--- config.mk ---
export PLATFORM = ihp-sg13g2
export DESIGN_NAME = pipelined_instruction_decoder
export DESIGN_NICKNAME = d
export VERILOG_FILES = /design/src/rtl/cpu_pkg.sv /design/src/rtl/instr_decode_comb.sv /design/src/rtl/pipelined_instruction_decoder.sv
export SDC_FILE = /design/constraint.sdc
export NUM_CORES = 1
export LEC_CHECK = 0
export BUFFER_PORTS_ARGS = -buffer_cell sg13g2_buf_2
export CAP_MARGIN = 5
export CELL_PAD_IN_SITES_DETAIL_PLACEMENT = 0
export CELL_PAD_IN_SITES_GLOBAL_PLACEMENT = 1
export CORE_ASPECT_RATIO = 1.2
export CORE_UTILIZATION = 45
export CTS_BUF_LIST = sg13g2_buf_4 sg13g2_buf_8
export CTS_CLUSTER_DIAMETER = 80
export DETAILED_ROUTE_END_ITERATION = 6
export PLACE_DENSITY = 0.89
export SYNTH_ARGS = -nofsm -noshare
export SYNTH_HDL_FRONTEND = slang
export SYNTH_SLANG_ARGS = --single-unit
--- constraint.sdc ---
create_clock -name clk -period 2.2 [get_ports clk]
set_input_delay 0.22 -clock clk [delete_from_list [all_inputs] [get_ports clk]]
set_output_delay 0.22 -clock clk [all_outputs]
set_load 0.02 [all_outputs]
--- src/rtl/cpu_pkg.sv ---
// Shared definitions for the nibble processor decoder: opcode classes,
// register indices, bus source codes and the control bundle layout.
package cpu_pkg;

  typedef enum logic [2:0] {
    OP_LOAD,
    OP_MOV,
    OP_ALU,
    OP_JMP,
    OP_JNZ
  } opcode_e;

  typedef enum logic [3:0] {
    REG_X0   = 4'd0,
    REG_X1   = 4'd1,
    REG_Y0   = 4'd2,
    REG_Y1   = 4'd3,
    REG_R    = 4'd4,
    REG_M    = 4'd5,
    REG_I    = 4'd6,
    REG_DM   = 4'd7,
    REG_OREG = 4'd8
  } reg_idx_e;

  localparam logic [3:0] SRC_IMM  = 4'd8;
  localparam logic [3:0] SRC_NONE = 4'd10;

  // ALU encodings whose result is discarded; they retire as NOPs.
  localparam int unsigned          NUM_NOPS = 4;
  localparam logic [NUM_NOPS*8-1:0] NOP_OPS  = {8'hDF, 8'hD8, 8'hCF, 8'hC8};

  typedef struct packed {
    logic [8:0] reg_en;
    logic [3:0] source_sel;
    logic       i_sel;
    logic       x_sel;
    logic       y_sel;
    logic       jmp;
    logic       jmp_nz;
  } ctrl_t;

  localparam ctrl_t CTRL_BUBBLE = '{reg_en: 9'h000, source_sel: SRC_NONE, i_sel: 1'b0,
                                    x_sel: 1'b0, y_sel: 1'b0, jmp: 1'b0, jmp_nz: 1'b0};
  localparam ctrl_t CTRL_RESET  = '{reg_en: 9'h1FF, source_sel: SRC_NONE, i_sel: 1'b0,
                                    x_sel: 1'b0, y_sel: 1'b0, jmp: 1'b0, jmp_nz: 1'b0};

  function automatic opcode_e op_class(input logic [3:0] op_bits);
    if (!op_bits[3]) return OP_LOAD;
    if (!op_bits[2]) return OP_MOV;
    if (!op_bits[1]) return OP_ALU;
    if (!op_bits[0]) return OP_JMP;
    return OP_JNZ;
  endfunction

  function automatic logic is_nop_byte(input logic [7:0] b);
    logic hit;
    hit = 1'b0;
    for (int unsigned k = 0; k < NUM_NOPS; k++) begin
      if (b == NOP_OPS[k*8 +: 8]) hit = 1'b1;
    end
    return hit;
  endfunction

endpackage

--- src/rtl/instr_decode_comb.sv ---
// Pure combinational decode of one instruction word into the control bundle,
// immediate field and NOP flag.
module instr_decode_comb
  import cpu_pkg::*;
#(
  parameter int unsigned DATA_W   = 4,
  parameter int unsigned SRC_MODE = 0
) (
  input  logic [DATA_W+3:0] instr_i,
  input  logic [3:0]        o_reg_i,
  output ctrl_t             ctrl_o,
  output logic [DATA_W-1:0] imm_o,
  output logic              nop_o
);

  localparam int unsigned INSTR_W = DATA_W + 4;

  logic [3:0] op_bits;
  logic [2:0] dst;
  logic [2:0] src;
  logic       unused_o_reg;

  assign op_bits      = instr_i[INSTR_W-1 -: 4];
  assign dst          = instr_i[5:3];
  assign src          = (SRC_MODE == 1) ? o_reg_i[2:0] : instr_i[2:0];
  assign unused_o_reg = ^o_reg_i;

  always_comb begin
    ctrl_o            = CTRL_BUBBLE;
    ctrl_o.source_sel = {1'b0, src};
    imm_o             = instr_i[DATA_W-1:0];
    nop_o             = (op_bits[3:1] == 3'b110) && is_nop_byte(instr_i[7:0]);
    case (op_class(op_bits))
      OP_LOAD: begin
        ctrl_o.reg_en     = 9'(1) << op_bits[2:0];
        ctrl_o.source_sel = SRC_IMM;
      end
      OP_MOV: begin
        // r->r is meaningless, so that encoding is reused for mov r->o_reg
        if (({1'b0, dst} == REG_R) && ({1'b0, instr_i[2:0]} == REG_R)) begin
          ctrl_o.reg_en     = 9'(1) << REG_OREG;
          ctrl_o.source_sel = REG_R;
        end else begin
          ctrl_o.reg_en = 9'(1) << dst;
        end
      end
      OP_ALU: begin
        ctrl_o.x_sel = op_bits[0];
        ctrl_o.y_sel = instr_i[INSTR_W-5];
        if (!nop_o) ctrl_o.reg_en = 9'(1) << REG_R;
      end
      OP_JMP: begin
        ctrl_o.jmp   = 1'b1;
        ctrl_o.i_sel = 1'b1;
      end
      OP_JNZ: begin
        ctrl_o.jmp_nz = 1'b1;
        ctrl_o.i_sel  = 1'b1;
      end
      default: ctrl_o = CTRL_BUBBLE;
    endcase
  end

endmodule

--- src/rtl/pipelined_instruction_decoder.sv ---
// Two-stage (IR -> CTRL) registered instruction decoder with fetch handshake,
// datapath hold, wrong-path squashing on taken jumps and a saturating NOP counter.
module pipelined_instruction_decoder
  import cpu_pkg::*;
#(
  parameter int unsigned DATA_W   = 4,
  parameter int unsigned SRC_MODE = 0,
  parameter int unsigned CNT_W    = 8
) (
  input  logic              clk,
  input  logic              sync_reset_n,
  input  logic [DATA_W+3:0] next_instr,
  input  logic              instr_valid,
  output logic              instr_ready,
  input  logic              hold,
  input  logic              zero_flag,
  input  logic [3:0]        o_reg,
  output logic              jmp,
  output logic              jmp_nz,
  output logic              flush,
  output logic              i_sel,
  output logic              x_sel,
  output logic              y_sel,
  output logic [3:0]        source_sel,
  output logic [DATA_W-1:0] ir_nibble,
  output logic [8:0]        reg_en,
  output logic [CNT_W-1:0]  nop_count
);

  localparam int unsigned INSTR_W = DATA_W + 4;

  logic [INSTR_W-1:0] ir_q, ir_d;
  logic               ir_v_q, ir_v_d;
  ctrl_t              ctrl_q, ctrl_d, dec_ctrl;
  logic [DATA_W-1:0]  imm_q, imm_d, dec_imm;
  logic [CNT_W-1:0]   nop_q, nop_d;
  logic               dec_nop;
  logic               taken;
  logic               advance;

  instr_decode_comb #(
    .DATA_W  (DATA_W),
    .SRC_MODE(SRC_MODE)
  ) u_decode (
    .instr_i(ir_q),
    .o_reg_i(o_reg),
    .ctrl_o (dec_ctrl),
    .imm_o  (dec_imm),
    .nop_o  (dec_nop)
  );

  assign taken       = ctrl_q.jmp | (ctrl_q.jmp_nz & ~zero_flag);
  assign flush       = taken & ~hold;
  assign instr_ready = ~hold;
  // A flushed IR entry is wrong-path and must never reach CTRL.
  assign advance     = ir_v_q & ~flush;

  always_comb begin
    ir_d   = ir_q;
    ir_v_d = ir_v_q;
    ctrl_d = ctrl_q;
    imm_d  = imm_q;
    nop_d  = nop_q;
    if (!hold) begin
      if (flush) begin
        ir_v_d = 1'b0;
      end else if (instr_valid) begin
        ir_d   = next_instr;
        ir_v_d = 1'b1;
      end else begin
        ir_v_d = 1'b0;
      end
      if (advance) begin
        ctrl_d = dec_ctrl;
        imm_d  = dec_imm;
        if (dec_nop && (nop_q != '1)) nop_d = nop_q + 1'b1;
      end else begin
        ctrl_d = CTRL_BUBBLE;
        imm_d  = '0;
      end
    end
  end

  always_ff @(posedge clk) begin
    if (!sync_reset_n) begin
      ir_q   <= '0;
      ir_v_q <= 1'b0;
      ctrl_q <= CTRL_RESET;
      imm_q  <= '0;
      nop_q  <= '0;
    end else begin
      ir_q   <= ir_d;
      ir_v_q <= ir_v_d;
      ctrl_q <= ctrl_d;
      imm_q  <= imm_d;
      nop_q  <= nop_d;
    end
  end

  assign jmp        = ctrl_q.jmp;
  assign jmp_nz     = ctrl_q.jmp_nz;
  assign i_sel      = ctrl_q.i_sel;
  assign x_sel      = ctrl_q.x_sel;
  assign y_sel      = ctrl_q.y_sel;
  assign source_sel = ctrl_q.source_sel;
  assign reg_en     = ctrl_q.reg_en;
  assign ir_nibble  = imm_q;
  assign nop_count  = nop_q;

endmodule

Word-level counts from Yosys, hierarchy flattened. Cells that the tools add are included.

Bits in writable memories: 0. Output and inout port bits: 32. Latch bits: 0. Memories kept: 0. Word-level logic and storage cells: 75. Memory bits (read-only): 0. Bits of input ports: 17. Register bits: 39.

Shift operators: 2. Multiply operators: 0. $add $sub $neg: 1. Multiplexer cells: 34. Equality and inequality tests: 12. Magnitude comparators: 0. Bitwise logic cells: 7. Reduce and logical (&&, ||, !) cells: 8. Div/mod/pow operators: 0.

Operator list (count): == test 8 bit, second input constant (4); two-way mux 3 bit (9); case mux 9 bit (3 select lines) (1); two-way mux 1 bit (18); two-way mux 18 bit (1); left shift 1 x 3 -> 9 bit, first input constant (2); == test 3 bit, second input constant (4); case mux 4 bit (3 select lines) (1); two-way mux 9 bit (1); adder 8 x 1 -> 8 bit, second input constant (1); inequality test 8 bit, second input constant (1); == test 3 x 2 -> 1 bit, second input constant (2); AND reduction 3 bit (2); two-way mux 5 bit (1); two-way mux 4 bit (1); bitwise AND 1 bit (3); == test 3 x 1 -> 1 bit, second input constant (1); logical AND 1 bit (3); logical NOT 3 bit (1); NOT 1 bit (3); OR reduction 3 bit (1); two-way mux 2 bit (1); OR reduction 2 bit (1); OR 1 bit (1).

Depth between registers and ports, before layout. Gate-level depths: netlist (run 1).

Depth in word-level cells: 15. Gate-level depth with buffers: 7. Gate-level depth less buffers: 5.

Modules after synthesis. A second synthesis (run 1) with hierarchy kept.

Cell total of the unflattened synthesis: 232. Area, all modules: 3766.2 um^2.

Modules (own cells, without submodules): pipelined_instruction_decoder (instances 1, sequential area each 1910.6 um^2, area an instance 3207.4 um^2, cells an instance 174); instr_decode_comb (instances 1, sequential area each 0.0 um^2, area an instance 558.8 um^2, cells an instance 58).

Worst setup path after synthesis (run 1). Ideal clock, no wire load.

Kind: register to register. From: register nop_q[2] (netlist: nop_count[2]). To: register nop_q[7] (netlist: nop_count[7]). Data arrival time: 0.981 ns. Stages on the path, launching flop included: 6. Path slack: 1.103 ns. Period minus slack after synthesis: 1.097 ns. Path buffers: 0. Cells stage by stage: dfrbpq_1 > and4_1 > and3_1 > nand4_1 > o21ai_1 > and2_1.

Word-level cells in the longest chain between the ends: 3. Elaborated cells on any way between the ends: 4. Classes of those cells: add/sub (1); eq/ne (1); reduce/logical (2).

RTL lines: start: declaration (RTL line pipelined_instruction_decoder.sv:36) `logic [CNT_W-1:0] nop_q, nop_d;`; start signal: assignment (RTL line pipelined_instruction_decoder.sv:96) `nop_q <= nop_d;`; parallel branches: the longest is 3 deep, another holds adder 8 x 1 -> 8 bit.

Parallel ways; which one is timed is not known. A chain may end at the register's enable or synchronous reset.

Final worst setup path (run 1).
From: register ctrl_q, in the netlist jmp. To: register nop_q[7] (netlist: nop_count[7]).

Word-level cells in the longest chain between the ends: 5.

RTL lines: start: declaration (RTL line pipelined_instruction_decoder.sv:34) `ctrl_t ctrl_q, ctrl_d, dec_ctrl;`; start signal: assignment (RTL line pipelined_instruction_decoder.sv:94) `ctrl_q <= ctrl_d;`; OR 1 bit (RTL line pipelined_instruction_decoder.sv:52) `assign taken = ctrl_q.jmp | (ctrl_q.jmp_nz & ~zero_flag);`; bitwise AND 1 bit (RTL line pipelined_instruction_decoder.sv:53) `assign flush = taken & ~hold;`; NOT 1 bit (no source line); bitwise AND 1 bit (RTL line pipelined_instruction_decoder.sv:56) `assign advance = ir_v_q & ~flush;`; AND reduction 3 bit (no source line).

No other way between the ends.

==> flow_summary.toml, run 1 <==
[status]
status = "complete, no violations"

[cells_and_area]
synth_to_layout_area_growth_pct = 22.3
fillers = 450
n_antenna_cell = 0
ff_latch_area_um2 = 1910
num-nets-final = 317
area_used_by_multi_input_combinational_logic_um2 = 1390
final_common_cell = "buf_2"
layout-drive-gt1-share = 0.181
final_core_utilization = 0.564
layout.cells.most_common_list = "buf_2 (44), dfrbpq_1 (39), tiehi (39), nor2_1 (23), nand2_1 (18)"

[synthesis]
synth.area.top_cells = "dfrbpq_1 (55%), nor2_1 (4.8%), mux2_1 (4.2%)"
ys_seq_area_frac = 0.547
synth-compound-area-share = 0.113
main_combinational_cell_family_by_area_after_synthesis = "simple AND/OR/NAND/NOR gates"
synth_largest_area_cell = "dfrbpq_1"
synth_cell_types = 26
synth_simple_gate_area_share = 0.226
share_of_the_synthesized_netlist_area_taken_by_xor_and_xnor_gates = 0.0166
syn_inst = 205
postSynthRegisterBits = 39
netlist_area_pre_place_um2 = 3500
syn-mean-instance-area_um2 = 17.1
synth_top_cell_area_share = 0.547
synth.yosys.warnings = 1
synthMuxAreaShare = 0.0415

[clock_tree]
clk_pin_slew_ps = 40
clock_tree.root_cell = "buf_4"
cts-buffers-inserted = 9
cts_tree = "built"
ctsHoldBuffers = 0
post_cts.resized_instances = 0
cts.htree.levels = 3
tritoncts_num_sinks = 39
cts_post_setup_buffers_inserted = 0
clkLatencyLatePin_ps = 230
clock_tree.buffer_depth = 2

[setup_path]
critical_path_required_ps = 2320
crit_fanout = 7
cp_data_arrival_time_ps = 1410
setup.worst_path.class = "reg2reg"
cp-end-kind = "flip-flop"
startpoint_type = "flip-flop"

[sta]
relSlewSlack = 0.895
rsz_0062_raised_after_global_routing = "false"
drv_fanout = 0
fmax_ghz = 0.770
finClkSkew_ps = 3.83
post-route-min-period_ps = 1300
post-route-period-util = 0.590
finalSetupViolCount = 0
slew_violations = 0
tightestPinTransition_ps = 262
tns_ps = 0
timing_hold_violations_final = 0

[pwr]
ir_drop_mv = 2.66
power.static_leakage_uw = 0.220
power_density_cells_nw_per_um2 = 321
report.power.total_uw = 1370

[grt]
initial_antenna_violation_count = 0
via_count_of_the_first_global_routing_pass = 1578
grt-ovfl-total = 0
first_pass_grt_wire_length_mm = 9.99
grt_max_degree = 9
grt_usage = 0.0607

[job]
drv_cap = 0

[routing]
route.vias.total = 1573
drt_iter0_markers = 103
avgViaCountPerCell = 5.26
finalWirelength_mm = 6.43
post-route-drc-count = 0
detailedRoute.firstPassIterationCount = 4
wire_length_per_cell_um = 21.5
drtAntennaViolNets = 0

[floorplanning]
design.die.area_um2 = 15200
ioPinCount = 49
floorplan.tapcells = 0
floorplan.die.width_um = 115
num_rows = 25
floorplan.core_area_um2 = 7580
start_util = 0.462
dieHeight_um = 132

[worst_hold_path]
hold_path.class = "in2reg"

[placed_design]
place.gp.congestion = 0.489
detailed_place_hpwl_mm = 5.09
port_buffers = 44
## cell type report
class	instances	share of cell area
flip-flops and latches	39	0.447
multi-input cells	143	0.325
repair buffers	59	0.119
inverters	9	0.0115
clock buffers	9	0.0306
clock inverters	1	0.00127
tie cells	39	0.0662
## through the flow
stage / hold WS (ps) / area (µm²) / setup WS (ps) / instances
after floorplan: 282 / 3770 / 1100 / 243
after global placement: 293 / 4140 / 859 / 289
after detailed placement: 295 / 4140 / 796 / 289
after CTS: 190 / 4270 / 894 / 299
after global routing: 189 / 4270 / 766 / 299
final: 193 / 4270 / 902 / 299
## sequential cells by signal (all words and copies together) (netlist names)
| name | count |
|---|---|
| jmp_nz | 1 |
| ir_q | 8 |
| ir_v_q | 1 |
| source_sel | 4 |
| i_sel | 1 |
| jmp | 1 |
| nop_count | 8 |
| x_sel | 1 |
| ir_nibble | 4 |
| y_sel | 1 |
| reg_en | 9 |
## worst paths after layout
path | start | end | slack, ps | depth (start not counted)
hold reg to reg | x_sel$_SDFFE_PN0N_ | x_sel$_SDFFE_PN0N_ | 310 | 2
setup / recovery | jmp$_SDFFE_PN0N_ | nop_count[7]$_SDFFE_PN0P_ | 900 | 6
setup reg to reg | jmp$_SDFFE_PN0N_ | nop_count[7]$_SDFFE_PN0P_ | 900 | 6
hold / removal | sync_reset_n | ir_q[1]$_SDFFE_PN0P_ | 190 | 2
## critical path, cell delays in order (launching register included)
cell and delay, ps:
dfrbpq_1 200, nor2_1 90, and3_1 230, buf_1 180, nand4_1 240, o21ai_1 140, and2_1 110
## layer usage
layer	part of all wire	wire length, µm	track usage
Metal3	0.40	2540	0.0803
Metal5	0	0	0
Metal2	0.60	3840	0.176
Metal4	0.0072	46	0
## Yosys cell counts, drive strengths merged
cell type and instances:
dfrbpq 39, nor2 24, nand2 18, a21oi 15, and2 14, o21ai 14, buf 13, a22oi 11
inv 9, mux2 8, nand2b 8, nand3 5, nor3 5, nand4 4, and4 3, nor2b 3
xor2 3, and3 2, nand3b 2, or3 2, a21o 1, tiehi 1, xnor2 1
## power breakdown
| part | internal [µW] | switching, µW |
|---|---|---|
| logic | 36.2 | 52.7 |
| clock network | 151 | 156 |
| registers | 966 | 9.40 |
| total | 1150 | 218 |
## kinds of logic (layout without fill, tap and decap cells)
| logic type | Yosys count | after routing |
|---|---|---|
| buffers and inverters | 22 | 78 |
| and+or+nand+nor | 90 | 90 |
| muxes | 8 | 8 |
| DFF | 39 | 39 |
| xor gates and xnor gates | 4 | 4 |
| AOI/OAI and AO/OA | 41 | 41 |
| other | 1 | 39 |
Note: power is estimated with default switching activity, not from simulation.
==> run 2: changes to the inputs <==
- CORE_UTILIZATION: 45 -> 44
- PLACE_DENSITY: 0.89 -> 0.87
- clock period: 2.2 -> 1.3 ns (I/O delays scaled with it)
==> flow_summary.toml, run 2 (same netlist as run 1, synthesis figures left out) <==
[pwr]
share_of_power_burned_in_combinational_logic = 0.067
seq_power_share = 0.710
clock_power_share = 0.223
internal_power_uw = 1950
power_density_cells_nw_per_um2 = 538
p_switching_uw = 367
power.static_leakage_uw = 0.218
sw_frac_of_total = 0.158
ir_drop_mv = 3.46

[grt]
via_count_of_the_first_global_routing_pass = 1662
grt-ovfl-total = 0
first_pass_grt_wire_length_mm = 10.1
initial_antenna_violation_count = 0
grt_max_degree = 9
grt_usage = 0.0603

[setup_path]
ff2ff_path_depth = 5
crit_fanout = 6
startpoint = "ir_q[7]$_SDFFE_PN0P_"
critical_path_required_ps = 1400
cp_data_arrival_time_ps = 1270
startpoint_type = "flip-flop"
cp-end-kind = "flip-flop"
r2r_start = "ir_q[7]$_SDFFE_PN0P_"
setup.worst_path.class = "reg2reg"

[sta]
relSlewSlack = 0.926
drv_fanout = 0
fmax_ghz = 0.856
slew_violations = 0
tns_ps = 0
rsz_0062_raised_after_global_routing = "false"
finClkSkew_ps = 3.52
post-route-min-period_ps = 1170
finalSetupViolCount = 0
post-route-period-util = 0.899
timing_hold_violations_final = 0
tightestPinTransition_ps = 186

[worst_hold_path]
hold_path.class = "in2reg"
worstHoldStart = "sync_reset_n"
hold_path_stages = 2

[floorplanning]
floorplan.core_area_um2 = 7620
floorplan.tapcells = 0
dieHeight_um = 133
floorplan.die.width_um = 116
ioPinCount = 49
num_rows = 25
start_util = 0.459
design.die.area_um2 = 15400

[job]
drv_cap = 0

[clock_tree]
tritoncts_num_sinks = 39
cts_tree = "built"
clk_pin_slew_ps = 40
clkLatencyLatePin_ps = 230
post_cts.resized_instances = 0
cts.htree.levels = 3
clock_tree.buffer_depth = 2
cts-buffers-inserted = 9
clock_tree.root_cell = "buf_4"

[routing]
detailroute.wirelength.metal3_mm = 2.50
drt_iter0_markers = 68
avgViaCountPerCell = 5.17
detailedRoute.firstPassIterationCount = 4
post-route-drc-count = 0
route.vias.total = 1567
wl_metal4_um = 78
route.layer.metal2.wl_mm = 3.74
finalWirelength_mm = 6.32
wire_length_per_cell_um = 20.9
route.top_layer_used = "Metal4"
drtAntennaViolNets = 0

[cells_and_area]
final_core_utilization = 0.566
synth_to_layout_area_growth_pct = 23.4
largest_register_ffs = 9
layout.cells.most_common_list = "buf_2 (46), dfrbpq_1 (39), tiehi (39), nor2_1 (23), nand2_1 (18)"
layout-drive-gt1-share = 0.188
num-nets-final = 321
final_common_cell = "buf_2"
n_antenna_cell = 0

[placed_design]
detailed_place_hpwl_mm = 4.87
port_buffers = 44
place.gp.congestion = 0.486

[status]
status = "complete, no violations"
[run 2: cell count changes in the layout (fill, tap and decap cells not counted)]
cell   change
buf_4      +1
buf_2      +2
buf_1      +1
[run 2: final cells by class]
type | instances | area, µm²
Inverter | 9 | 49.0
Fill cell | 462 | 3310
Tie cell | 39 | 283
Timing Repair Buffer | 63 | 548
Clock buffer | 9 | 131
Clock inverter | 1 | 5.44
Multi-Input combinational cell | 143 | 1390
Sequential cell | 39 | 1910
[run 2: worst paths after layout]
path	slack (ps)	end
min reg2reg	300	x_sel$_SDFFE_PN0N_
min	100	ir_q[1]$_SDFFE_PN0P_
max	130	nop_count[3]$_SDFFE_PN0P_
max reg2reg	130	nop_count[3]$_SDFFE_PN0P_
[run 2: per-layer routing]
layer | global-route usage | up-vias
Metal1 | - | 882
Metal2 | 0.168 | 668
Metal3 | 0.0850 | 17
Metal4 | 0 | 0
Metal5 | 0 | -
[run 2: power by group through the flow]
stage | clock [µW] | sequential [µW] | combinational, µW
2_1_floorplan | 0 | 1670 | 95.9
3_3_place_gp | 0 | 1670 | 153
3_5_place_dp | 0 | 1670 | 155
4_1_cts | 537 | 1650 | 156
5_1_grt | 585 | 1650 | 173
6_report | 518 | 1650 | 155
[run 2: critical path, stage by stage, from the launching register on]
cell and delay (ps):
dfrbpq_1 230, nand3b_1 170, nor2_2 170, nand3_1 210, or3_1 190, a21oi_1 70
[run 2: through the flow]
step	total power, µW	cells	setup slack [ps]	instance area, µm²	hold WS (ps)
2_1_floorplan	1770	243	203	3770	217
3_3_place_gp	1820	292	153	4170	289
3_5_place_dp	1820	292	130	4170	295
4_1_cts	2340	302	111	4310	98.5
5_1_grt	2410	303	14.2	4310	96.9
6_report	2320	303	131	4310	104
[run 2: repair_timing]
| action | in CTS | in global routing |
|---|---|---|
| endpoints found under the setup margin | 0 | 1 |
| hold buffers | 0 | 0 |
| hold endpoints to repair | 0 | 0 |
| setup buffers | 0 | 1 |
==> run 3: changes to the inputs <==
- SYNTH_HIERARCHICAL: default -> 1
==> flow_summary.toml, run 3 <==
[setup_path]
startpoint_type = "flip-flop"
setup.worst_path.class = "reg2reg"
cp-end-kind = "flip-flop"
ff2ff_path_depth = 9
worst_r2r_endpoint = "nop_count[2]$_SDFFE_PN0P_"
worst-r2r-setup-slack_ps = -40
cpMaxStageDelayCell = "dfrbpq_2"
critical_path_required_ps = 1400
largest_stage_delay_on_the_critical_path_ps = 190
r2r_start = "ir_q[7]$_SDFFE_PN0P_"
worstPathCellList = "nor2b_2 > and2_2 > and2_2 > and2_1 > and2_1 > nand3_1 > buf_4 > nor3_1 > mux2_1"
crit_fanout = 6
cp_data_arrival_time_ps = 1440

[routing]
wl_metal4_um = 254
detailroute.wirelength.metal3_mm = 2.76
route.vias.total = 1779
post-route-drc-count = 0
avgViaCountPerCell = 5.17
detailedRoute.firstPassIterationCount = 4
finalWirelength_mm = 6.82
route.layer.metal2.wl_mm = 3.81
wire_length_per_cell_um = 19.8
drtAntennaViolNets = 0
drt_iter0_markers = 96

[grt]
via_count_of_the_first_global_routing_pass = 1848
grt-ovfl-total = 0
grt_usage = 0.0639
initial_antenna_violation_count = 0
grt_max_degree = 9
first_pass_grt_wire_length_mm = 11.3

[cells_and_area]
num-nets-final = 356
layout-drive-gt1-share = 0.183
n_antenna_cell = 0
largest_register_ffs = 9
final_common_cell = "buf_2"
layout.cells.most_common_list = "buf_2 (45), tiehi (39), dfrbpq_1 (38), buf_1 (32), nor2_1 (25)"
final_core_utilization = 0.565
synth_to_layout_area_growth_pct = 23.8
stdcell_area_um2 = 4660

[clock_tree]
clock_tree.buffer_depth = 2
ctsHoldBuffers = 0
cts_tree = "built"
post_cts.resized_instances = 0
clkLatencyLatePin_ps = 220
cts.htree.levels = 3
tritoncts_num_sinks = 39
clock_tree.root_cell = "buf_4"
cts-buffers-inserted = 9
clk_pin_slew_ps = 40

[pwr]
power.static_leakage_uw = 0.241
clock_power_share = 0.233
power_density_cells_nw_per_um2 = 506
report.power.total_uw = 2360
seq_power_share = 0.697
p_switching_uw = 389
ir_drop_mv = 9.89
internal_power_uw = 1970
share_of_power_burned_in_combinational_logic = 0.069
sw_frac_of_total = 0.165

[sta]
fmax_ghz = 0.746
hold-worst-slack_ps = 111
post-route-min-period_ps = 1340
finalSetupViolCount = 5
relSlewSlack = 0.904
fin_ws_ps = -39.8
timing_hold_violations_final = 0
finClkSkew_ps = 6.53
rsz_0062_raised_after_global_routing = "true"
tightestPinTransition_ps = 240
drv_fanout = 0
slew_violations = 0
post-route-period-util = 1.03

[synthesis]
most_used_standard_cell_by_instance_count_after_synthesis = "dfrbpq_1"
synth_cell_types = 29
syn_inst = 232
postSynthRegisterBits = 39
syn-mean-instance-area_um2 = 16.2
synth.area.top_cells = "dfrbpq_1 (51%), mux2_1 (5.8%), nor2_1 (4.8%)"
synthFlopType = "dfrbpq_1"
synth.yosys.warnings = 4
netlist_area_pre_place_um2 = 3770
synth_top_cell_area_share = 0.507
synth_largest_area_cell = "dfrbpq_1"
post_synth_most_frequent_cells = "dfrbpq_1 (39), nor2_1 (25), nand2_1 (23)"
ys_seq_area_frac = 0.507

[placed_design]
place.gp.congestion = 0.474
port_buffers = 44
detailed_place.area_um2 = 4440
detailed_place_hpwl_mm = 5.39

[job]
drv_cap = 0

[floorplanning]
ioPinCount = 49
num_rows = 26
floorplan.core_area_um2 = 8260
floorplan.tapcells = 0
design.die.area_um2 = 16300
start_util = 0.456
dieHeight_um = 136
floorplan.die.width_um = 119

[status]
violations = "negative setup slack"
status = "finished, violations left"

[worst_hold_path]
hold_path.class = "in2reg"
worstHoldStart = "instr_valid"
hold_end = "ir_v_q$_SDFFE_PN0N_"
hold_path_stages = 3
==> run 3: metrics by stage <==
stage / worst slack [ps] / TNS, ps / std cells
after floorplan: -43.0 / -110 / 270
final: -39.8 / -127 / 344
after global routing: -99.0 / -442 / 344
after detailed placement: -23.2 / -33.9 / 321
after CTS: -11.5 / -30.7 / 341
after global placement: 20.8 / 0 / 321
==> run 3: critical path, delay by kind of cell, from the launching register on <==
family | cells | cell delay, ps
simple gates | 7 | 740
flops | 1 | 190
mux | 1 | 190
buf+inv | 1 | 110
==> run 3: power groups by stage <==
stage,Clock [µW],Combinational [µW],Sequential (µW)
after floorplan,0,105,1680
after global placement,0,161,1660
after detailed placement,0,162,1670
after CTS,577,163,1650
after global routing,628,185,1650
final,551,164,1650
==> run 3: layer usage <==
layer / track usage / share of wire / vias up
Metal2: 0.176 / 0.56 / 755
Metal3: 0.0912 / 0.40 / 39
Metal1: - / - / 985
Metal5: 0 / 0 / -
Metal4: 0 / 0.037 / 0
==> run 3: area by class of cell <==
| cell class | count | area (µm²) |
|---|---|---|
| Clock buffer | 9 | 131 |
| Clock inverter | 7 | 38.1 |
| Fill cell | 483 | 3590 |
| Inverter | 13 | 70.8 |
| Multi-Input combinational cell | 159 | 1570 |
| Sequential cell | 39 | 1910 |
| Tie cell | 39 | 283 |
| Timing Repair Buffer | 78 | 655 |
==> run 3: kinds of logic (layout without fill, tap and decap cells) <==
group / after synthesis / after routing / share of synthesized area
other cells: 1 / 39 / 0.00193
flops: 39 / 39 / 0.507
simple gates: 109 / 109 / 0.254
buf+inv: 33 / 107 / 0.0780
mux: 12 / 12 / 0.0578
compound gates: 38 / 38 / 0.101
==> run 3: what timing repair did <==
item	in CTS	in global routing
endpoints found under the setup margin	3	6
setup buffers	4	3
pin swaps	3	4
gates cloned	0	0
==> run 3: worst max path at each step <==
| stage | start | endpoint | slack (ps) | cells past startpoint |
|---|---|---|---|---|
| after detailed placement | ir_q[7]$_SDFFE_PN0P_ | nop_count[3]$_SDFFE_PN0P_ | -20 | 9 |
| after floorplan | ir_q[7]$_SDFFE_PN0P_ | nop_count[4]$_SDFFE_PN0P_ | -40 | 10 |
| after CTS | ir_q[7]$_SDFFE_PN0P_ | nop_count[4]$_SDFFE_PN0P_ | -10 | 9 |
| final | ir_q[7]$_SDFFE_PN0P_ | nop_count[2]$_SDFFE_PN0P_ | -40 | 9 |
| after global placement | ir_q[7]$_SDFFE_PN0P_ | nop_count[4]$_SDFFE_PN0P_ | 20 | 9 |
| after global routing | ir_q[7]$_SDFFE_PN0P_ | nop_count[4]$_SDFFE_PN0P_ | -100 | 9 |
